===== src/rtl/prach_reshape_xch_if.sv =====
// rtl/prach_reshape_xch_if.sv - sample stream, control and status bundle for prach_reshape_xch
interface prach_reshape_xch_if #(
  parameter int WIDTH     = 16,
  parameter int SIZE      = 8,
  parameter int CHN_WIDTH = 8
);
  localparam int IDX_W = $clog2(2 * SIZE);

  logic [WIDTH-1:0]     din_dq1;
  logic [WIDTH-1:0]     din_dq2;
  logic                 din_dv;
  logic [CHN_WIDTH-1:0] din_chn;
  logic                 sync_in;
  logic                 mode;
  logic                 err_clr;

  logic [WIDTH-1:0]     dout_dp1;
  logic [WIDTH-1:0]     dout_dp2;
  logic                 dout_dv;
  logic [CHN_WIDTH-1:0] dout_chn;
  logic [IDX_W-1:0]     dout_idx;
  logic                 sync_out;
  logic [1:0]           err;

  modport master (
    output din_dq1, din_dq2, din_dv, din_chn, sync_in, mode, err_clr,
    input  dout_dp1, dout_dp2, dout_dv, dout_chn, dout_idx, sync_out, err
  );

  modport slave (
    input  din_dq1, din_dq2, din_dv, din_chn, sync_in, mode, err_clr,
    output dout_dp1, dout_dp2, dout_dv, dout_chn, dout_idx, sync_out, err
  );
endinterface


===== src/rtl/prach_reshape_xch.sv =====
// rtl/prach_reshape_xch.sv - PRACH two-lane block transpose/bypass with fixed SIZE+1 latency; optional error flags under PRACH_RESHAPE_XCH_ERR_EN
module prach_reshape_xch #(
  parameter int WIDTH     = 16,
  parameter int SIZE      = 8,
  parameter int CHN_WIDTH = 8
) (
  input  logic                 clk,
  input  logic                 rst,
  prach_reshape_xch_if.slave   bus
);
  localparam int IDX_W = $clog2(2 * SIZE);
  localparam logic [IDX_W-1:0] LAST_BEAT = IDX_W'(2 * SIZE - 1);

  typedef enum logic {S_IDLE, S_ACTIVE} state_t;

  state_t               state_q, state_d;
  logic [IDX_W-1:0]     cnt_q, cnt_d;
  logic                 mode_q, mode_d;
  logic [CHN_WIDTH-1:0] chn_q, chn_d;

  logic                 start;
  logic                 cur_act;
  logic [IDX_W-1:0]     cur_beat;
  logic                 cur_mode;
  logic [CHN_WIDTH-1:0] cur_chn;

  // Control info travels SIZE stages alongside the data, then into the output register.
  logic                 pv_q [SIZE];
  logic                 ps_q [SIZE];
  logic                 pa_q [SIZE];
  logic [IDX_W-1:0]     pb_q [SIZE];
  logic                 pm_q [SIZE];
  logic [CHN_WIDTH-1:0] pc_q [SIZE];

  // Sample history: lane 1 needs SIZE beats back, lane 2 needs 2*SIZE beats back.
  logic [WIDTH-1:0]     l1_sr_q [SIZE];
  logic [WIDTH-1:0]     l2_sr_q [2*SIZE];

  logic [WIDTH-1:0]     dp1_d, dp1_q, dp2_d, dp2_q;
  logic                 dv_d, dv_q, sync_d, sync_q;
  logic [IDX_W-1:0]     idx_d, idx_q;
  logic [CHN_WIDTH-1:0] ochn_d, ochn_q;

  logic                 o_mode;
  logic [IDX_W-1:0]     o_beat;

  // Block tracker: beat 0 comes from sync_in or the first valid while idle; mode/tag latch there.
  always_comb begin
    start    = bus.sync_in | (bus.din_dv & (state_q == S_IDLE));
    cur_act  = start | (state_q == S_ACTIVE);
    cur_beat = start ? '0 : cnt_q;
    cur_mode = start ? bus.mode : mode_q;
    cur_chn  = start ? bus.din_chn : chn_q;
    state_d  = state_q;
    cnt_d    = cnt_q;
    mode_d   = cur_mode;
    chn_d    = cur_chn;
    if (cur_act) begin
      if (cur_beat == LAST_BEAT) begin
        state_d = S_IDLE;
        cnt_d   = '0;
      end else begin
        state_d = S_ACTIVE;
        cnt_d   = cur_beat + IDX_W'(1);
      end
    end
  end

  // Tracker state registers.
  always_ff @(posedge clk or posedge rst) begin
    if (rst) begin
      state_q <= S_IDLE;
      cnt_q   <= '0;
      mode_q  <= 1'b0;
      chn_q   <= '0;
    end else begin
      state_q <= state_d;
      cnt_q   <= cnt_d;
      mode_q  <= mode_d;
      chn_q   <= chn_d;
    end
  end

  // Control delay line; cleared on reset so an aborted block leaves no valids behind.
  always_ff @(posedge clk or posedge rst) begin
    if (rst) begin
      for (int k = 0; k < SIZE; k++) begin
        pv_q[k] <= 1'b0;
        ps_q[k] <= 1'b0;
        pa_q[k] <= 1'b0;
        pb_q[k] <= '0;
        pm_q[k] <= 1'b0;
        pc_q[k] <= '0;
      end
    end else begin
      pv_q[0] <= bus.din_dv;
      ps_q[0] <= bus.sync_in;
      pa_q[0] <= cur_act;
      pb_q[0] <= cur_beat;
      pm_q[0] <= cur_mode;
      pc_q[0] <= cur_chn;
      for (int k = 1; k < SIZE; k++) begin
        pv_q[k] <= pv_q[k-1];
        ps_q[k] <= ps_q[k-1];
        pa_q[k] <= pa_q[k-1];
        pb_q[k] <= pb_q[k-1];
        pm_q[k] <= pm_q[k-1];
        pc_q[k] <= pc_q[k-1];
      end
    end
  end

  // Sample history shift registers; contents are don't-care until valid data has passed through.
  always_ff @(posedge clk) begin
    l1_sr_q[0] <= bus.din_dq1;
    l2_sr_q[0] <= bus.din_dq2;
    for (int k = 1; k < SIZE; k++) begin
      l1_sr_q[k] <= l1_sr_q[k-1];
    end
    for (int k = 1; k < 2 * SIZE; k++) begin
      l2_sr_q[k] <= l2_sr_q[k-1];
    end
  end

  // Output select: first half pairs A[j] with C[j] (C is arriving now), second half B with D.
  always_comb begin
    o_mode = pm_q[SIZE-1];
    o_beat = pb_q[SIZE-1];
    dp1_d  = l1_sr_q[SIZE-1];
    dp2_d  = l2_sr_q[SIZE-1];
    if (!o_mode) begin
      if (!o_beat[IDX_W-1]) begin
        dp1_d = l1_sr_q[SIZE-1];
        dp2_d = bus.din_dq1;
      end else begin
        dp1_d = l2_sr_q[2*SIZE-1];
        dp2_d = l2_sr_q[SIZE-1];
      end
    end
    dv_d   = pv_q[SIZE-1];
    sync_d = ps_q[SIZE-1];
    idx_d  = pv_q[SIZE-1] ? o_beat : '0;
    ochn_d = pa_q[SIZE-1] ? pc_q[SIZE-1] : ochn_q;
  end

  // Output register stage.
  always_ff @(posedge clk or posedge rst) begin
    if (rst) begin
      dp1_q  <= '0;
      dp2_q  <= '0;
      dv_q   <= 1'b0;
      sync_q <= 1'b0;
      idx_q  <= '0;
      ochn_q <= '0;
    end else begin
      dp1_q  <= dp1_d;
      dp2_q  <= dp2_d;
      dv_q   <= dv_d;
      sync_q <= sync_d;
      idx_q  <= idx_d;
      ochn_q <= ochn_d;
    end
  end

  assign bus.dout_dp1 = dp1_q;
  assign bus.dout_dp2 = dp2_q;
  assign bus.dout_dv  = dv_q;
  assign bus.sync_out = sync_q;
  assign bus.dout_idx = idx_q;
  assign bus.dout_chn = ochn_q;

`ifdef PRACH_RESHAPE_XCH_ERR_EN
  logic [1:0] err_d, err_q;

  // Sticky flags: bit0 missing valid mid-block, bit1 sync mid-block; a set beats a clear.
  always_comb begin
    err_d = bus.err_clr ? 2'b00 : err_q;
    if ((state_q == S_ACTIVE) && !bus.sync_in && !bus.din_dv) begin
      err_d[0] = 1'b1;
    end
    if ((state_q == S_ACTIVE) && bus.sync_in) begin
      err_d[1] = 1'b1;
    end
  end

  // Error flag register.
  always_ff @(posedge clk or posedge rst) begin
    if (rst) begin
      err_q <= 2'b00;
    end else begin
      err_q <= err_d;
    end
  end

  assign bus.err = err_q;
`else
  logic unused_err_clr;
  assign unused_err_clr = bus.err_clr;
  assign bus.err = 2'b00;
`endif

endmodule


===== src/flat_wrapper.sv =====
// flat-port wrapper written by rule: the top's interface ports become plain ports
module prach_reshape_xch_flat 
#(
  parameter int WIDTH     = 16,
  parameter int SIZE      = 8,
  parameter int CHN_WIDTH = 8
)
  (clk, rst, bus_din_dq1, bus_din_dq2, bus_din_dv, bus_din_chn, bus_sync_in, bus_mode, bus_err_clr, bus_dout_dp1, bus_dout_dp2, bus_dout_dv, bus_dout_chn, bus_dout_idx, bus_sync_out, bus_err);
  prach_reshape_xch_if #(.WIDTH(WIDTH), .SIZE(SIZE), .CHN_WIDTH(CHN_WIDTH)) bus_i ();
  input  logic clk;
  input  logic rst;
  input wire logic [$bits(bus_i.din_dq1)-1:0] bus_din_dq1;
  input wire logic [$bits(bus_i.din_dq2)-1:0] bus_din_dq2;
  input wire logic [$bits(bus_i.din_dv)-1:0] bus_din_dv;
  input wire logic [$bits(bus_i.din_chn)-1:0] bus_din_chn;
  input wire logic [$bits(bus_i.sync_in)-1:0] bus_sync_in;
  input wire logic [$bits(bus_i.mode)-1:0] bus_mode;
  input wire logic [$bits(bus_i.err_clr)-1:0] bus_err_clr;
  output wire logic [$bits(bus_i.dout_dp1)-1:0] bus_dout_dp1;
  output wire logic [$bits(bus_i.dout_dp2)-1:0] bus_dout_dp2;
  output wire logic [$bits(bus_i.dout_dv)-1:0] bus_dout_dv;
  output wire logic [$bits(bus_i.dout_chn)-1:0] bus_dout_chn;
  output wire logic [$bits(bus_i.dout_idx)-1:0] bus_dout_idx;
  output wire logic [$bits(bus_i.sync_out)-1:0] bus_sync_out;
  output wire logic [$bits(bus_i.err)-1:0] bus_err;
  assign bus_i.din_dq1 = bus_din_dq1;
  assign bus_i.din_dq2 = bus_din_dq2;
  assign bus_i.din_dv = bus_din_dv;
  assign bus_i.din_chn = bus_din_chn;
  assign bus_i.sync_in = bus_sync_in;
  assign bus_i.mode = bus_mode;
  assign bus_i.err_clr = bus_err_clr;
  assign bus_dout_dp1 = bus_i.dout_dp1;
  assign bus_dout_dp2 = bus_i.dout_dp2;
  assign bus_dout_dv = bus_i.dout_dv;
  assign bus_dout_chn = bus_i.dout_chn;
  assign bus_dout_idx = bus_i.dout_idx;
  assign bus_sync_out = bus_i.sync_out;
  assign bus_err = bus_i.err;
  prach_reshape_xch #(.WIDTH(WIDTH), .SIZE(SIZE), .CHN_WIDTH(CHN_WIDTH)) u_core (.clk(clk), .rst(rst), .bus(bus_i));
endmodule

===== config.mk =====
export PLATFORM = ihp-sg13g2
export DESIGN_NAME = prach_reshape_xch_flat
export DESIGN_NICKNAME = d
export VERILOG_FILES = /design/src/rtl/prach_reshape_xch_if.sv /design/src/rtl/prach_reshape_xch.sv /design/src/flat_wrapper.sv
export SDC_FILE = /design/constraint.sdc
export NUM_CORES = 1
export LEC_CHECK = 0
export ABC_AREA = 1
export ABC_CLOCK_PERIOD_IN_PS = 7900
export BUFFER_PORTS_ARGS = -buffer_cell sg13g2_buf_2
export CAP_MARGIN = 40
export CORE_ASPECT_RATIO = 0.75
export CORE_MARGIN = 20
export CORE_UTILIZATION = 44
export DETAILED_ROUTE_END_ITERATION = 6
export PLACE_DENSITY_LB_ADDON = 0.2
export SLEW_MARGIN = 20
export SYNTH_ARGS = -nofsm -noshare
export SYNTH_HDL_FRONTEND = slang
export SYNTH_SLANG_ARGS = --single-unit

===== constraint.sdc =====
create_clock -name clk -period 7.9 [get_ports clk]
set_input_delay 0 -clock clk [delete_from_list [all_inputs] [get_ports clk]]
set_output_delay 0 -clock clk [all_outputs]
set_load 0.05 [all_outputs]

===== ihp-sg13g2_excerpts/config.mk =====
# Some lines of ihp-sg13g2/config.mk
# A value set with ?= is a default, which the design's own settings replace.
export DONT_USE_CELLS += \
sg13g2_lgcp_1 \
sg13g2_sighold \
sg13g2_slgcp_1 \
sg13g2_dfrbp_2
export IO_PLACER_V ?= Metal2
export IO_PLACER_H ?= Metal3
export MIN_ROUTING_LAYER    ?= Metal2
export MAX_ROUTING_LAYER    ?= Metal5

===== ihp-sg13g2_excerpts/tech.lef =====
# Some lines of ihp-sg13g2/lef/sg13g2_tech.lef
LAYER Metal1
  TYPE ROUTING ;
  DIRECTION HORIZONTAL ;
  PITCH 0.42 ;
  WIDTH 0.16 ;
END Metal1
LAYER Metal2
  TYPE ROUTING ;
  DIRECTION VERTICAL ;
  PITCH 0.48 ;
  WIDTH 0.20 ;
END Metal2
LAYER Metal3
  TYPE ROUTING ;
  DIRECTION HORIZONTAL ;
  PITCH 0.42 ;
  WIDTH 0.20 ;
END Metal3
LAYER Metal4
  TYPE ROUTING ;
  DIRECTION VERTICAL ;
  PITCH 0.48 ;
  WIDTH 0.20 ;
END Metal4
LAYER Metal5
  TYPE ROUTING ;
  DIRECTION HORIZONTAL ;
  PITCH 0.42 ;
  WIDTH 0.20 ;
END Metal5
# Some lines of ihp-sg13g2/lef/sg13g2_stdcell.lef
SITE CoreSite
  CLASS CORE ;
  SIZE 0.48 BY 3.78 ;
END CoreSite

===== ihp-sg13g2_excerpts/setRC.tcl =====
# Some lines of ihp-sg13g2/setRC.tcl
# Resistance in kohm and capacitance in pF, per um of wire. Final timing uses extracted values instead.
set_layer_rc -layer Metal2 -resistance 2.53519E-03 -capacitance 1.69121E-04
set_layer_rc -layer Metal3 -resistance 1.54329E-03 -capacitance 1.82832E-04
set_layer_rc -layer Metal4 -resistance 6.31424E-04 -capacitance 1.66454E-04
set_layer_rc -layer Metal5 -resistance 6.84051E-04 -capacitance 8.57431E-05
set_wire_rc -signal -resistance 2.07259E-03 -capacitance 1.73072E-04
set_wire_rc -clock -resistance 2.48603E-03 -capacitance 1.44812E-04

===== ihp-sg13g2_excerpts/cells.lib =====
/* Parts of the Liberty data used for synthesis and timing (excerpt, values as in the source). It
   holds, for a selection of cell families, the type with the most total area after synthesis of run
   1. It also covers part of the worst setup path after synthesis of run 1. Some of that path's arcs
   have their delay table, in full. The other tables are samples, cut to their first index points.
   Everything else is left out. */
/* ihp-sg13g2/lib/sg13g2_stdcell_typ_1p20V_25C.lib */
library (sg13g2_stdcell_typ_1p20V_25C) {
  delay_model : table_lookup;
  capacitive_load_unit (1,pf);
  leakage_power_unit : "1pW";
  time_unit : "1ns";
  voltage_unit : "1V";
  nom_temperature : 25;
  nom_voltage : 1.2;
  operating_conditions (sg13g2_stdcell_typ_1p20V_25C) {
    process : 1;
    temperature : 25;
    voltage : 1.2;
  }
  power_lut_template (POWER_7x7ds1) {
    variable_1 : input_transition_time;
    variable_2 : total_output_net_capacitance;
  }
  lu_table_template (TIMING_DELAY_7x7ds1) {
    variable_1 : input_net_transition;
    variable_2 : total_output_net_capacitance;
  }
  power_lut_template (passive_POWER_7x1ds1) {
    variable_1 : input_transition_time;
  }
  cell (sg13g2_buf_8) {
    area : 23.5872;
    cell_leakage_power : 692.69;
    pin (X) {
      direction : "output";
      function : "A";
      max_capacitance : 2.4;
      timing () {
        related_pin : "A";
        timing_sense : positive_unate;
        timing_type : combinational;
        cell_rise (TIMING_DELAY_7x7ds1) {
          index_1 ("0.0186, 0.0966, 0.174, 0.3294, 0.6408, 1.263, 2.5074");
          index_2 ("0.001, 0.1872, 0.312, 0.5184, 0.864, 1.44, 2.4");
          values ( \
            "0.0558704, 0.128711, 0.172578, 0.244419, 0.365035, 0.565099, 0.898737", \
            "0.0936785, 0.167695, 0.211413, 0.283443, 0.403843, 0.604508, 0.938082", \
            "0.118276, 0.194256, 0.23788, 0.309986, 0.430223, 0.630608, 0.964049", \
            "0.153844, 0.234287, 0.277558, 0.348997, 0.468887, 0.668695, 1.00243", \
            "0.202884, 0.292883, 0.335451, 0.406911, 0.526009, 0.725633, 1.05896", \
            "0.269509, 0.377137, 0.419155, 0.489546, 0.608051, 0.806617, 1.13888", \
            "0.359444, 0.487487, 0.536873, 0.606497, 0.725066, 0.923544, 1.25452" \
          );
        }
      }
    }
    pin (A) {
      direction : "input";
      capacitance : 0.00856578;
    }
  }
  cell (sg13g2_dfrbpq_1) {
    area : 48.9888;
    cell_leakage_power : 510.516;
    pin (Q) {
      direction : "output";
      function : "IQ";
      max_capacitance : 0.3;
    }
    pin (CLK) {
      direction : "input";
      capacitance : 0.00276968;
      internal_power () {
        rise_power (passive_POWER_7x1ds1) {
          index_1 ("0.0186, 0.0966, 0.174");
          values ( \
            "0.0110468, 0.0106605, 0.0106869" \
          );
        }
      }
    }
    pin (D) {
      direction : "input";
      capacitance : 0.00141962;
    }
    pin (RESET_B) {
      direction : "input";
      capacitance : 0.00508666;
    }
    ff (IQ,IQN) {
      clear : "RESET_B'";
      clocked_on : "CLK";
      next_state : "D";
    }
  }
  cell (sg13g2_inv_1) {
    area : 5.4432;
    cell_leakage_power : 63.0032;
    pin (Y) {
      direction : "output";
      function : "!(A)";
      max_capacitance : 0.3;
    }
    pin (A) {
      direction : "input";
      capacitance : 0.00286745;
    }
  }
  cell (sg13g2_inv_4) {
    area : 10.8864;
    pin (Y) {
      direction : "output";
      function : "!(A)";
      max_capacitance : 1.2;
      timing () {
        related_pin : "A";
        timing_sense : negative_unate;
        timing_type : combinational;
        cell_fall (TIMING_DELAY_7x7ds1) {
          index_1 ("0.0186, 0.0966, 0.174, 0.3294, 0.6408, 1.263, 2.5074");
          index_2 ("0.001, 0.0936, 0.156, 0.2592, 0.432, 0.72, 1.2");
          values ( \
            "0.0162646, 0.0721143, 0.106943, 0.164463, 0.260761, 0.421334, 0.688736", \
            "0.0319803, 0.117677, 0.155566, 0.214491, 0.310953, 0.471342, 0.73874", \
            "0.0399339, 0.151627, 0.196367, 0.260684, 0.359729, 0.520436, 0.787565", \
            "0.0498548, 0.202455, 0.260076, 0.338028, 0.4494, 0.616963, 0.884761", \
            "0.0632911, 0.277363, 0.355427, 0.458509, 0.59727, 0.791468, 1.07765", \
            "0.0809626, 0.381209, 0.492814, 0.63427, 0.822692, 1.06998, 1.41155", \
            "0.10351, 0.516585, 0.67809, 0.883321, 1.14304, 1.48649, 1.93155" \
          );
        }
      }
    }
    pin (A) {
      direction : "input";
      capacitance : 0.0112211;
    }
  }
  cell (sg13g2_mux2_1) {
    area : 18.144;
    cell_leakage_power : 246.339;
    pin (X) {
      direction : "output";
      function : "(!S*A0)+(S*A1)";
      max_capacitance : 0.3;
      internal_power () {
        related_pin : "S";
        rise_power (POWER_7x7ds1) {
          index_1 ("0.0186, 0.0966");
          index_2 ("0.001, 0.0234, 0.039");
          values ( \
            "0.00907677, 0.00945737, 0.00948487", \
            "0.00898543, 0.00934673, 0.00940513" \
          );
        }
      }
    }
    pin (A0) {
      direction : "input";
      capacitance : 0.00278055;
    }
    pin (A1) {
      direction : "input";
      capacitance : 0.00288461;
    }
    pin (S) {
      direction : "input";
      capacitance : 0.00505031;
    }
  }
  cell (sg13g2_nand2_1) {
    area : 7.2576;
    cell_leakage_power : 81.2456;
    pin (Y) {
      direction : "output";
      function : "!(A*B)";
      max_capacitance : 0.3;
    }
    pin (A) {
      direction : "input";
      capacitance : 0.00288593;
    }
    pin (B) {
      direction : "input";
      capacitance : 0.00297812;
    }
  }
  cell (sg13g2_nor2_1) {
    area : 7.2576;
    pin (Y) {
      direction : "output";
      function : "!(A+B)";
      max_capacitance : 0.3;
      timing () {
        related_pin : "B";
        timing_sense : negative_unate;
        timing_type : combinational;
        cell_fall (TIMING_DELAY_7x7ds1) {
          index_1 ("0.0186, 0.0966, 0.174, 0.3294, 0.6408, 1.263, 2.5074");
          index_2 ("0.001, 0.0234, 0.039, 0.0648, 0.108, 0.18, 0.3");
          values ( \
            "0.0219387, 0.0737406, 0.108211, 0.165142, 0.260506, 0.419373, 0.68405", \
            "0.0431965, 0.119781, 0.157191, 0.215366, 0.310773, 0.469518, 0.734276", \
            "0.0545436, 0.154157, 0.198188, 0.261703, 0.359724, 0.518755, 0.783124", \
            "0.0688692, 0.205559, 0.262306, 0.339533, 0.449556, 0.615191, 0.880689", \
            "0.0873237, 0.280785, 0.358076, 0.459941, 0.597672, 0.790102, 1.0737", \
            "0.10902, 0.384406, 0.495475, 0.63532, 0.822689, 1.06863, 1.40788", \
            "0.131103, 0.515321, 0.67762, 0.882984, 1.14255, 1.48329, 1.92656" \
          );
        }
      }
    }
    pin (A) {
      direction : "input";
      capacitance : 0.00304068;
    }
    pin (B) {
      direction : "input";
      capacitance : 0.00291906;
    }
  }
}

## Word-level counts from Yosys, hierarchy flattened

Memories as Yosys holds them, arrays and structs flattened.
Cells that the tools add are included.

| word-level totals | value |
|---|---|
| register bits after elaboration | 179 |
| bits in writable memories | 384 |
| bits of input ports | 46 |
| output and inout port bits | 48 |
| word-level logic and storage cells | 74 |
| memories | 2 |

| operators by class | value |
|---|---|
| add/sub/neg operators | 1 |
| equal/unequal tests | 1 |
| muxes and demuxes | 10 |
| bitwise gates (word level) | 4 |

Memory list:

| name | words | width | rd ports | clocked after memory_dff | write ports | line | RTL |
|---|---|---|---|---|---|---|---|
| u_core.l2_sr_q | 16 | 16 | 16 | 0 | 16 | prach_reshape_xch.sv:37 | `logic [WIDTH-1:0] l2_sr_q [2*SIZE];` |
| u_core.l1_sr_q | 8 | 16 | 8 | 0 | 8 | prach_reshape_xch.sv:36 | `logic [WIDTH-1:0] l1_sr_q [SIZE];` |

Operators with widths:

| cell | count |
|---|---|
| two-way mux 16 bit | 4 |
| two-way mux 4 bit | 3 |
| two-way mux 8 bit | 1 |
| adder 4 x 1 -> 4 bit, second input constant | 1 |
| == test 4 bit, second input constant | 1 |
| two-way mux 1 bit | 2 |
| bitwise OR 1 bit | 2 |
| AND 1 bit | 1 |
| NOT 1 bit | 1 |

## Depth between registers and ports, before layout

Gate-level depths: netlist of run 1.

| logic depth | value |
|---|---|
| depth after elaboration | 6 |
| gate-level depth with buffers | 6 |
| gate-level depth less buffers | 6 |

## Worst setup path after synthesis of run 1

Ideal clock, no wire load.

| timing | value |
|---|---|
| path kind | register -> register |
| start | register u_core.state_q |
| end | register u_core.state_q |
| library setup time | 0.126 ns |
| arrival time | 0.643 ns |
| required time | 7.774 ns |
| setup slack | 7.131 ns |
| cell stages (with the launch flop) | 7 |
| path buffers | 1 |
| period minus slack after synthesis | 0.769 ns |
| cell sequence | dfrbpq_1 > inv_4 > a21oi_2 > buf_8 > nand2_2 > nor3_1 > nor2_1 |

| between the ends | value |
|---|---|
| longest elaborated chain between the ends | 6 |
| elaborated cells on any way between the ends | 7 |
| those cells by class | eq/ne (1); mux (2); bitwise (4) |

RTL lines:

| item | line | RTL |
|---|---|---|
| start, declared | prach_reshape_xch.sv:16 | `state_t state_q, state_d;` |
| start signal, assigned | prach_reshape_xch.sv:77 | `state_q <= state_d;` |
| NOT 1 bit | prach_reshape_xch.sv:49 | `start = bus.sync_in \| (bus.din_dv & (state_q == S_IDLE));` |
| AND 1 bit | prach_reshape_xch.sv:49 |  |
| bitwise OR 1 bit | prach_reshape_xch.sv:49 |  |
| two-way mux 4 bit | prach_reshape_xch.sv:51 | `cur_beat = start ? '0 : cnt_q;` |
| == test 4 bit | prach_reshape_xch.sv:59 | `if (cur_beat == LAST_BEAT) begin` |
| two-way mux 1 bit | prach_reshape_xch.sv:59 |  |

Parallel ways exist; a longest one is shown, timed or not.
A chain may end at the register's enable or synchronous reset.

## Cells and area after synthesis of run 1, for the excerpt's cell types

Cells by type:

| cell | count | total area (µm²) |
|---|---|---|
| dfrbpq_1 | 563 | 27580.7 |
| mux2_1 | 49 | 889.1 |
| buf_8 | 3 | 70.8 |
| inv_1 | 13 | 70.8 |
| nand2_1 | 8 | 58.1 |
| nor2_1 | 4 | 29.0 |
| inv_4 | 1 | 10.9 |
| other types (15) | 21 | 219.5 |
| total | 662 | 28928.8 |

## Cell delays on the worst setup path before layout of run 1

Ideal clock, no wire load.

| start of the path | value |
|---|---|
| path kind | register -> register |
| clock arrival at the launching flip-flop | 0.0000 ns |

Arc by arc:

| cell | timing arc | edges | input transition (ns) | load capacitance (pF) | cell delay (ns) | arrival at the output (ns) |
|---|---|---|---|---|---|---|
| dfrbpq_1 | CLK -> Q | rise -> rise | 0.0000 | 0.0203 | 0.2034 | 0.2034 |
| inv_4 | A -> Y | rise -> fall | 0.0911 | 0.0142 | 0.0428 | 0.2461 |
| a21oi_2 | A1 -> Y | fall -> rise | 0.0291 | 0.0146 | 0.0865 | 0.3327 |
| buf_8 | A -> X | rise -> rise | 0.0842 | 0.0516 | 0.1077 | 0.4404 |
| nand2_2 | A -> Y | rise -> fall | 0.0413 | 0.0114 | 0.0582 | 0.4985 |
| nor3_1 | B -> Y | fall -> rise | 0.0496 | 0.0030 | 0.0992 | 0.5977 |
| nor2_1 | B -> Y | rise -> fall | 0.0988 | 0.0014 | 0.0450 | 0.6427 |

| at the end point | value |
|---|---|
| arrival time | 0.6427 ns |
| required time | 7.7741 ns |
| setup slack | 7.1314 ns |

==> results of run 1 <==
-- placed cells by master (no fill, tap or decap) --
cell / count
a21oi_1: 1
inv_1: 13
dlygate4sd3_1: 43
nor2_2: 1
nor2_1: 4
mux2_1: 49
nand2_1: 8
buf_16: 98
dfrbpq_1: 563
nand3_1: 1
buf_1: 33
nand2_2: 2
xnor2_1: 1
buf_2: 90
inv_4: 1
nor3_2: 2
tielo: 2
o21ai_1: 1
nand4_1: 1
nor3_1: 3
nand2b_1: 1
a21oi_2: 1
tiehi: 384
-- what timing repair did --
item                                   in CTS  in global routing
endpoints found under the hold margin      68                  0
hold buffers                               43                  0
setup buffers                               0                  0
-- power by group through the flow --
stage / Clock [mW] / Sequential, mW / Combinational, mW
finish: 2.59 / 3.97 / 0.125
global placement: 0 / 3.99 / 0.109
global route: 2.74 / 3.98 / 0.137
detailed placement: 0 / 3.99 / 0.111
floorplan: 0 / 4.03 / 0.0489
CTS: 2.65 / 3.97 / 0.125
-- state kept, by name (all words and copies together) (netlist names), 4 cells and up --
signal               cells
u_core.bus.dout_idx      4
u_core.pv_q              7
u_core.bus.dout_chn      8
u_core.bus.dout_dp2     16
u_core.o_beat            4
u_core.pc_q             56
u_core.chn_q             8
u_core.pb_q             28
u_core.cnt_q             4
u_core.l2_sr_q         256
u_core.l1_sr_q         128
u_core.ps_q              7
u_core.bus.dout_dp1     16
u_core.pa_q              8
u_core.pm_q              6
-- cell type report --
cell class / count / area share (%)
inverter: 14 / 0.216
multi-input combinational: 76 / 3.03
tie: 386 / 7.41
clock buffer: 98 / 11.8
sequential: 563 / 72.9
timing repair buffer: 166 / 4.65
-- final timing paths --
path	from	to	slack, ps	cells past startpoint
min in group clk	bus_din_dq2[1]	u_core.l2_sr_q[0][1]	150	2
setup / recovery	rst	u_core.state_q	6740	7
hold / removal	rst	u_core.bus.dout_dp2[12]	120	2
setup reg to reg	u_core.o_mode	u_core.bus.dout_dp1[11]	6770	4
hold reg to reg	u_core.l1_sr_q[0][7]	u_core.l1_sr_q[0][23]	180	0
max in group clk	u_core.o_mode	u_core.bus.dout_dp1[11]	6770	4
-- layer usage --
layer | routed length [um] | global-route usage (%) | vias to the layer above
Metal1 | - | - | 3510
Metal2 | 14400 | 9.55 | 2162
Metal3 | 9910 | 5.97 | 14
Metal4 | 128 | 0.0677 | 0
Metal5 | 0 | 0 | -
-- worst max-delay path: cells and delay by family --
family	cells	cell delay [ps]
buf+inv	7	1280
-- per-stage QoR --
stage	area [um2]	cells	hold WS, ps	setup WS (ps)	util, %
4_1_cts	37800	1303	90.2	6660	58.3
6_report	37800	1303	119	6740	58.3
5_1_grt	37800	1303	101	6540	58.3
3_5_place_dp	32700	1162	91.6	6330	50.4
2_1_floorplan	31700	1046	32.2	4650	-
3_3_place_gp	32700	1162	91.0	6380	50.4
-- kinds of logic (layout without fill, tap and decap cells) --
| logic type | count (synthesis) | after routing | share of synthesized area [%] |
|---|---|---|---|
| DFF | 563 | 563 | 95.3 |
| muxes | 49 | 49 | 3.07 |
| and+or+nand+nor | 23 | 23 | 0.721 |
| buffers and inverters | 21 | 278 | 0.652 |
| AOI/OAI and AO/OA | 3 | 3 | 0.113 |
| other | 2 | 386 | 0.0502 |
| xor gates and xnor gates | 1 | 1 | 0.0502 |
==> run summary, run 1 <==
worst IR drop on VDD - 0.00196 V
Gate power share - 1.9%
vias - 5,686
Reg power frac - 59.4%
initial antenna violation count - 0
CP max-delay cell - buf_1
post-synthesis sequential area ratio - 95.3%
area share of the largest cell type after synthesis - 95.3%
#FFs+latches synth - 563
Area contributors post-synth - dfrbpq_1 95%, mux2_1 3.1%, buf_8 0.24%, inv_1 0.24%, nand2_1 0.20%
DRT antenna net count - 0
RD Place Congestion - 0.477
H-tree levels - 4
Netlist cell types - 22
failing checks - max-fanout violations
largest net degree at the start of global routing - 17
syn_area_per_cell - 43.7 um2
CTS Buffer Depth - 3
crit-path cells - buf_2, inv_1, buf_1, buf_1, buf_1, buf_1, buf_1
sw frac - 13.3%
clock slew at reported path FFs - 20 ps
# port buffers - 90
Leakage - 2020 nW
Routed WL per cell - 18.7 um
vias in the first global route - 6,240
register area - 0.0276 mm2
Starting Density - 44.6%
Ant. Diodes - 0
Slew Limit Fails - 0
DP HPWL - 15,400 um
max-fanout violation count - 1
Num CTS Buffers - 88
Setup CP Type - primary input to asynchronous set/reset pin
DRC Markers - 0
Clock Sinks - 563
Top cell by count, worst path - buf_1
count leader, synth - dfrbpq_1
overall power - 6.68 mW
list of most frequent post-synthesis cells - 563 x dfrbpq_1, 49 x mux2_1, 13 x inv_1
share of cells above drive strength 1 - 15.0%
CTS tree - done
global-route wire length before repair - 39,700 um
leading area contributor after synthesis - dfrbpq_1
Setup TNS Final - 0 ps
pwr dens - 177 mW/mm2
Total Wirelength - 24,400 um
core area - 0.0648 mm2
DR iter-0 viols - 76
CP Max Fanout - 8
Setup Skew - 9.81 ps
Total GRT Usage - 3.81%
measured slew at the worst slew-check pin - 259 ps
n_taps - 0
slowest stage delay, CP - 250 ps
Slew headroom - 89.7%
Max Cap Viol - 0
Max Clock Freq - 863 MHz
Finish-stage setup viols - 0
Cells after Synth - 662
crit path capture type - asynchronous set/reset pin
Final #Nets - 1,341
class of the worst hold path - primary input to asynchronous set/reset pin
Worst Path Required - 8030 ps
startpoint types - primary input
Worst Path Arrival - 1290 ps
global route overflow - 0
RSZ-0062 raised after global routing - no
row cnt - 58
Multi-input gate area - 0.00114 mm2
IO Pins - 94
Die Height - 262 um
fill count - 2,915
clock group share of total power - 38.7%
YS warnings - 1
Clk Latency, worst-skew pair - 310 ps
die footprint - 0.0881 mm2
Layout area overhead - 30.7%
synthesized cell area - 0.0289 mm2
Synth Flop Type - dfrbpq_1
final worst path period share - 14.7%
final hold violations - 0
First-pass DRT Iterations - 4
chip width - 336 um
internal power - 5.79 mW
switching pwr - 0.890 mW
outcome - finished, violations left
via/cell ratio - 4.36
minimum clock period - 1160 ps
Root Buffer - buf_16
Gates resized, CTS repair - 0
No activity file was read; power rests on OpenSTA's default activity.
==> inputs of run 2 (changes only) <==
ABC_AREA = 0   (was 1)
ABC_CLOCK_PERIOD_IN_PS = 1000   (was 7900)
clock period = 1 ns   (was 7.9 ns; I/O delays follow)
==> run 2 against run 1 <==
Against the previous run: the flow still finishes with violations (max-fanout violations); largest power group unchanged; hold slack gained 31 ps; sequential power increased to 7.9 times the previous value; clock skew decreased by 2.7 ps; via count is 0.49% lower; die area decreased by 0.11%; area after synthesis decreased by 0.12%; flip-flop and latch count stayed put; sequential share of layout area down 0.28 points.
==> run summary, run 2 <==
outcome - finished, violations left (unchanged)
failing checks - max-fanout violations (unchanged)
crit path capture type - flop (was asynchronous set/reset pin)
Setup TNS Final - 0 ps (unchanged)
Slew Limit Fails - 0 (unchanged)
crit-path cells - inv_2, a21oi_1, buf_1, buf_2, and2_1 (was buf_2, inv_1, buf_1, buf_1, buf_1, buf_1, buf_1)
H-tree levels - 4 (unchanged)
global-route wire length before repair - 40,000 um (was 39,700 um)
Worst Path Required - 1190 ps (was 8030 ps)
Max Clock Freq - 1120 MHz
wl on Metal2 - 14,100 um (was 14,400 um)
area share of the largest cell type after synthesis - 95.5% (was 95.3%)
dpl ws - 66.7 ps (was 6330 ps)
chip width - 336 um (about the same)
max-fanout violation count - 1 (unchanged)
overall power - 52.8 mW (was 6.68 mW)
Post-CTS Setup Inserts - 0 (unchanged)
largest net degree at the start of global routing - 17 (unchanged)
DRT antenna net count - 0 (unchanged)
Cells after Synth - 649 (was 662)
final worst path period share - 89.0%
count leader, synth - dfrbpq_1 (unchanged)
synthesized cell area - 0.0289 mm2 (about the same)
#FFs+latches synth - 563 (unchanged)
CP Max Fanout - 7 (was 8)
initial antenna violation count - 0 (unchanged)
vias in the first global route - 6,355 (was 6,240)
Ant. Diodes - 0 (unchanged)
Starting Density - 44.6% (about the same)
measured slew at the worst slew-check pin - 229 ps (was 259 ps)
post-synthesis sequential area ratio - 95.5% (was 95.3%)
Setup CP Type - flop to flop (was primary input to asynchronous set/reset pin)
setup slack after layout - 110 ps (was 6740 ps)
global route overflow - 0 (unchanged)
Routed WL per cell - 18.9 um (was 18.7 um)
Area contributors post-synth - dfrbpq_1 95%, mux2_1 2.7%, mux2_2 0.41%, and2_1 0.35%, buf_8 0.33% (was dfrbpq_1 95%, mux2_1 3.1%, buf_8 0.24%, inv_1 0.24%, nand2_1 0.20%)
Total Wirelength - 24,500 um (was 24,400 um)
Finish-stage setup viols - 0 (unchanged)
IO Pins - 94 (unchanged)
die footprint - 0.0880 mm2 (was 0.0881 mm2)
slowest stage delay, CP - 230 ps (was 250 ps)
core area - 0.0648 mm2 (unchanged)
Top reg by flops - u_core.l2_sr_q (unchanged)
minimum clock period - 890 ps
CP max-delay cell - dfrbpq_1 (was buf_1)
row cnt - 58 (unchanged)
clock slew at reported path FFs - 20 ps (about the same)
Worst Path Arrival - 1080 ps (was 1290 ps)
via/cell ratio - 4.35 (was 4.36)
list of most frequent post-synthesis cells - 563 x dfrbpq_1, 43 x mux2_1, 11 x and2_1 (was 563 x dfrbpq_1, 49 x mux2_1, 13 x inv_1)
r2r startpoint - u_core.state_q (was u_core.o_mode)
Clk Latency, worst-skew pair - 310 ps (about the same)
pwr dens - 1390 mW/mm2 (was 177 mW/mm2)
# port buffers - 90 (unchanged)
Final #Nets - 1,339 (was 1,341)
RD Place Congestion - 0.486 (was 0.477)
DRC Markers - 0 (unchanged)
final hold violations - 0 (unchanged)
YS warnings - 1 (unchanged)
First-pass DRT Iterations - 4 (unchanged)
CTS tree - done (unchanged)
Root Buffer - buf_16 (unchanged)
syn_area_per_cell - 44.5 um2 (was 43.7 um2)
most frequent cells in the layout - 563 x dfrbpq_1, 384 x tiehi, 99 x buf_2, 98 x buf_16, 44 x dlygate4sd3_1 (was 563 x dfrbpq_1, 384 x tiehi, 98 x buf_16, 90 x buf_2, 49 x mux2_1)
RSZ-0062 raised after global routing - no (unchanged)
routed wl Metal3 - 10,400 um (was 9910 um)
Netlist cell types - 20 (was 22)
max reg flops - 256 (unchanged)
worst IR drop on VDD - 0.0129 V (was 0.00196 V)
Synth Flop Type - dfrbpq_1 (unchanged)
leading area contributor after synthesis - dfrbpq_1 (unchanged)
Largest regs - u_core.l2_sr_q x256, u_core.l1_sr_q x128, u_core.pc_q x56 (unchanged)
DP HPWL - 15,500 um (was 15,400 um)
Clock Sinks - 563 (unchanged)
Layout area overhead - 31.4% (was 30.7%)
CTS Buffer Depth - 3 (unchanged)
Die Height - 262 um (about the same)
Num CTS Buffers - 88 (unchanged)
Setup Skew - 7.06 ps (was 9.81 ps)
Total GRT Usage - 3.84% (was 3.81%)
worst hold start - bus_din_dq2[2]
Slew headroom - 90.9% (was 89.7%)
share of cells above drive strength 1 - 16.4% (was 15.0%)
Critical path origin - u_core.state_q (was rst)
n_taps - 0 (unchanged)
startpoint types - flop (was primary input)
class of the worst hold path - primary input to flop (was primary input to asynchronous set/reset pin)
DR iter-0 viols - 90 (was 76)
wire length on Metal4 - 45 um (was 128 um)
Max Cap Viol - 0 (unchanged)
vias - 5,658 (was 5,686)
commonest non-fill, non-tap cell in the layout - dfrbpq_1 (unchanged)
Leakage - 2020 nW (about the same)
-- run 2: what timing repair did --
action / CTS / global route
endpoints found under the hold margin: 64 / 0
hold buffers: 44 / 0
setup endpoints to repair: 0 / 13
resized for setup: 0 / 2
-- run 2: kinds of logic (layout without fill, tap and decap cells) --
group                  Yosys count  count (layout)  share of synthesized area, %
multiplexers                    49              49                          3.11
XOR/XNOR                         4               4                         0.201
flip-flops                     563             563                          95.5
AND/OR/NAND/NOR                 19              19                         0.622
buffers and inverters           10             278                         0.496
other                            2             386                        0.0502
AO/OA/AOI/OAI                    2               2                        0.0628
-- run 2: final timing paths --
kind | endpoint | slack, ps | cells after the start
worst max-delay path | u_core.pb_q[29] | 110 | 5
worst min-delay path | u_core.l2_sr_q[0][2] | 150 | 2
worst max register to register | u_core.pb_q[29] | 110 | 5
worst min register to register | u_core.l1_sr_q[1][53] | 190 | 0
max in group asynchronous | u_core.cnt_q[3] | 280 | 5
min in group asynchronous | u_core.pb_q[13] | 390 | 4
-- run 2: area by class of cell --
| class | count | area [um2] |
|---|---|---|
| clock buffers | 98 | 4450 |
| fillers | 2897 | 26900 |
| inverters | 2 | 18.1 |
| multi-input cells | 74 | 1160 |
| flip-flops and latches | 563 | 27600 |
| tie cells | 386 | 2800 |
| repair buffers | 178 | 1960 |
-- run 2: per-stage QoR --
step	util (%)	cell area, um2	instances	hold slack, ps
finish	58.6	38000	1301	149
global route	58.6	38000	1301	99.6
CTS	58.6	38000	1301	97.6
detailed placement	50.6	32800	1159	91.0
global placement	50.6	32800	1159	90.8
floorplan	-	31700	1033	32.2
-- run 2: routing by layer --
layer | up-vias | GRT usage (%) | share of wire, %
Metal5 | - | 0 | 0
Metal4 | 0 | 0 | 0.18
Metal3 | 10 | 6.15 | 42
Metal2 | 2149 | 9.53 | 57
Metal1 | 3499 | - | -
-- run 2: power by group --
group | switching [mW] | internal [mW]
registers | 0.179 | 31.2
logic | 0.633 | 0.385
clock network | 6.18 | 14.2
-- run 2: worst max-delay path, delay by kind of cell (launching register included) --
kind,cells,cell delay [ps]
AO/OA/AOI/OAI,1,100
buffers and inverters,3,350
flip-flops,1,230
AND/OR/NAND/NOR,1,100
==> inputs of run 3 (changes only) <==
RECOVER_POWER = 100   (was unset)
==> run 3 against run 2 <==
Against the previous run: the flow still finishes with violations (max-fanout violations); die area unchanged; wire length is 0.19% lower; clock-buffer cell count unchanged; sequential power is essentially flat; worst setup slack lost 1.1 ps; utilization fell by 0.27 points; via count increased by 0.42%; clock power about the same; register-to-register slack about the same; cell area decreased by 0.46%; final cell count unchanged.
==> run summary, run 3 (synthesized netlist as in run 2, its figures left out) <==
outcome - finished, violations left (unchanged)
failing checks - max-fanout violations (unchanged)
First-pass DRT Iterations - 4 (unchanged)
vias in the first global route - 6,355 (unchanged)
Max Clock Freq - 1120 MHz (about the same)
most frequent cells in the layout - 563 x dfrbpq_1, 384 x tiehi, 100 x buf_1, 98 x buf_16, 44 x dlygate4sd3_1 (was 563 x dfrbpq_1, 384 x tiehi, 99 x buf_2, 98 x buf_16, 44 x dlygate4sd3_1)
global-route wire length before repair - 40,000 um (unchanged)
H-tree levels - 4 (unchanged)
IO Pins - 94 (unchanged)
max reg flops - 256 (unchanged)
Die Height - 262 um (unchanged)
CTS tree - done (unchanged)
via/cell ratio - 4.37 (was 4.35)
Largest regs - u_core.l2_sr_q x256, u_core.l1_sr_q x128, u_core.pc_q x56 (unchanged)
# port buffers - 90 (unchanged)
Num CTS Buffers - 88 (unchanged)
Total Wirelength - 24,500 um (about the same)
Slew Limit Fails - 0 (unchanged)
DRT antenna net count - 0 (unchanged)
clock group share of total power - 38.7% (was 38.6%)
chip width - 336 um (unchanged)
Reg power frac - 59.5% (was 59.4%)
startpoint types - flop (unchanged)
RD Place Congestion - 0.486 (unchanged)
Root Buffer - buf_16 (unchanged)
WHS Path Cells - 2 (unchanged)
fill count - 2,937 (was 2,897)
DP HPWL - 15,500 um (unchanged)
die footprint - 0.0880 mm2 (unchanged)
core area - 0.0648 mm2 (unchanged)
internal power - 45.7 mW (was 45.8 mW)
initial antenna violation count - 0 (unchanged)
Clk Latency, worst-skew pair - 310 ps (about the same)
fin cells - 1,301 (unchanged)
wl on Metal2 - 14,100 um (about the same)
largest net degree at the start of global routing - 17 (unchanged)
DR iter-0 viols - 82 (was 90)
Slew headroom - 89.5% (was 90.9%)
row cnt - 58 (unchanged)
switching pwr - 7.00 mW (about the same)
wire length on Metal4 - 29 um (was 45 um)
CTS Buffer Depth - 3 (unchanged)
clock slew at reported path FFs - 20 ps (about the same)
Post-CTS Setup Inserts - 0 (unchanged)
commonest non-fill, non-tap cell in the layout - dfrbpq_1 (unchanged)
Setup TNS Final - 0 ps (unchanged)
sw frac - 13.3% (about the same)
final worst path period share - 89.1% (was 89.0%)
Ant. Diodes - 0 (unchanged)
Setup CP Type - flop to flop (unchanged)
Clock Sinks - 563 (unchanged)
worst IR drop on VDD - 0.0114 V (was 0.0129 V)
global route overflow - 0 (unchanged)
Final #Nets - 1,339 (unchanged)
measured slew at the worst slew-check pin - 262 ps (was 229 ps)
Worst Reg-to-Reg Cells - 5 (unchanged)
Worst Path Required - 1190 ps (about the same)
Total GRT Usage - 3.84% (unchanged)
pwr dens - 1390 mW/mm2 (about the same)
Starting Density - 44.6% (unchanged)
placed cell count - 1,159 (unchanged)
Gate power share - 1.8% (was 1.9%)
Top reg by flops - u_core.l2_sr_q (unchanged)
DRC Markers - 0 (unchanged)
Finish-stage setup viols - 0 (unchanged)
share of cells above drive strength 1 - 10.9% (was 16.4%)
class of the worst hold path - primary input to flop (unchanged)
Leakage - 2020 nW (about the same)
Hold Worst Slack - 149 ps (about the same)
final core utilization - 58.3% (was 58.6%)
vias - 5,682 (was 5,658)
routed wl Metal3 - 10,400 um (about the same)
Routed WL per cell - 18.8 um (was 18.9 um)
Setup Skew - 6.49 ps (was 7.06 ps)
Layout area overhead - 30.8% (was 31.4%)
Worst Path Arrival - 1080 ps (about the same)
CP Max Fanout - 7 (unchanged)
Max Cap Viol - 0 (unchanged)
crit path capture type - flop (unchanged)
n_taps - 0 (unchanged)
final hold violations - 0 (unchanged)
max-fanout violation count - 1 (unchanged)
RSZ-0062 raised after global routing - no (unchanged)
minimum clock period - 891 ps (was 890 ps)
[run 3: power groups by stage]
stage	Sequential, mW	Clock (mW)	Combinational [mW]
floorplan	31.7	0	0.394
global placement	31.5	0	0.892
detailed placement	31.6	0	0.904
CTS	31.4	20.8	1.02
global route	31.4	21.6	1.07
finish	31.3	20.4	0.965
[run 3: stage by stage]
step                worst slack, ps  total power, mW  area, um2
finish                          109             52.7      37800
global route                   18.2             54.1      37800
detailed placement             66.7             32.5      32800
floorplan                      8.43             32.1      31700
CTS                            60.5             53.2      38000
global placement                114             32.4      32800
[run 3: final timing paths]
path	startpoint	end	slack [ps]
max reg2reg	u_core.state_q	u_core.pb_q[29]	110
max	u_core.state_q	u_core.pb_q[29]	110
min in group asynchronous	rst	u_core.pb_q[16]	390
min	bus_din_dq2[2]	u_core.l2_sr_q[0][2]	150
max in group asynchronous	rst	u_core.bus.dout_dp2[7]	130
min reg2reg	u_core.l1_sr_q[1][37]	u_core.l1_sr_q[1][53]	190
[run 3: cell type report]
| cell class | instances | area [um2] | share of cell area, % |
|---|---|---|---|
| Clock buffer | 98 | 4450 | 11.8 |
| Timing Repair Buffer | 178 | 1780 | 4.72 |
| Tie cell | 386 | 2800 | 7.41 |
| Inverter | 2 | 18.1 | 0.0480 |
| Sequential cell | 563 | 27600 | 73.0 |
| Multi-Input combinational cell | 74 | 1160 | 3.06 |
[run 3: critical path, cell delays in order, from the launching register on]
cell and delay [ps]:
dfrbpq_1 230, inv_2 60, a21oi_1 100, buf_1 150, buf_2 140, and2_1 100
[run 3: timing repair]
action / CTS / global route
resized for setup: 0 / 2
endpoints found under the hold margin: 64 / 0
endpoints found under the setup margin: 0 / 13
hold buffers: 44 / 0
[run 3: per-layer routing]
metal / vias to the layer above / global-route usage [%] / share of wire (%)
Metal1: 3503 / - / -
Metal2: 2171 / 9.53 / 57
Metal3: 8 / 6.15 / 42
Metal4: 0 / 0 / 0.12
Metal5: - / 0 / 0
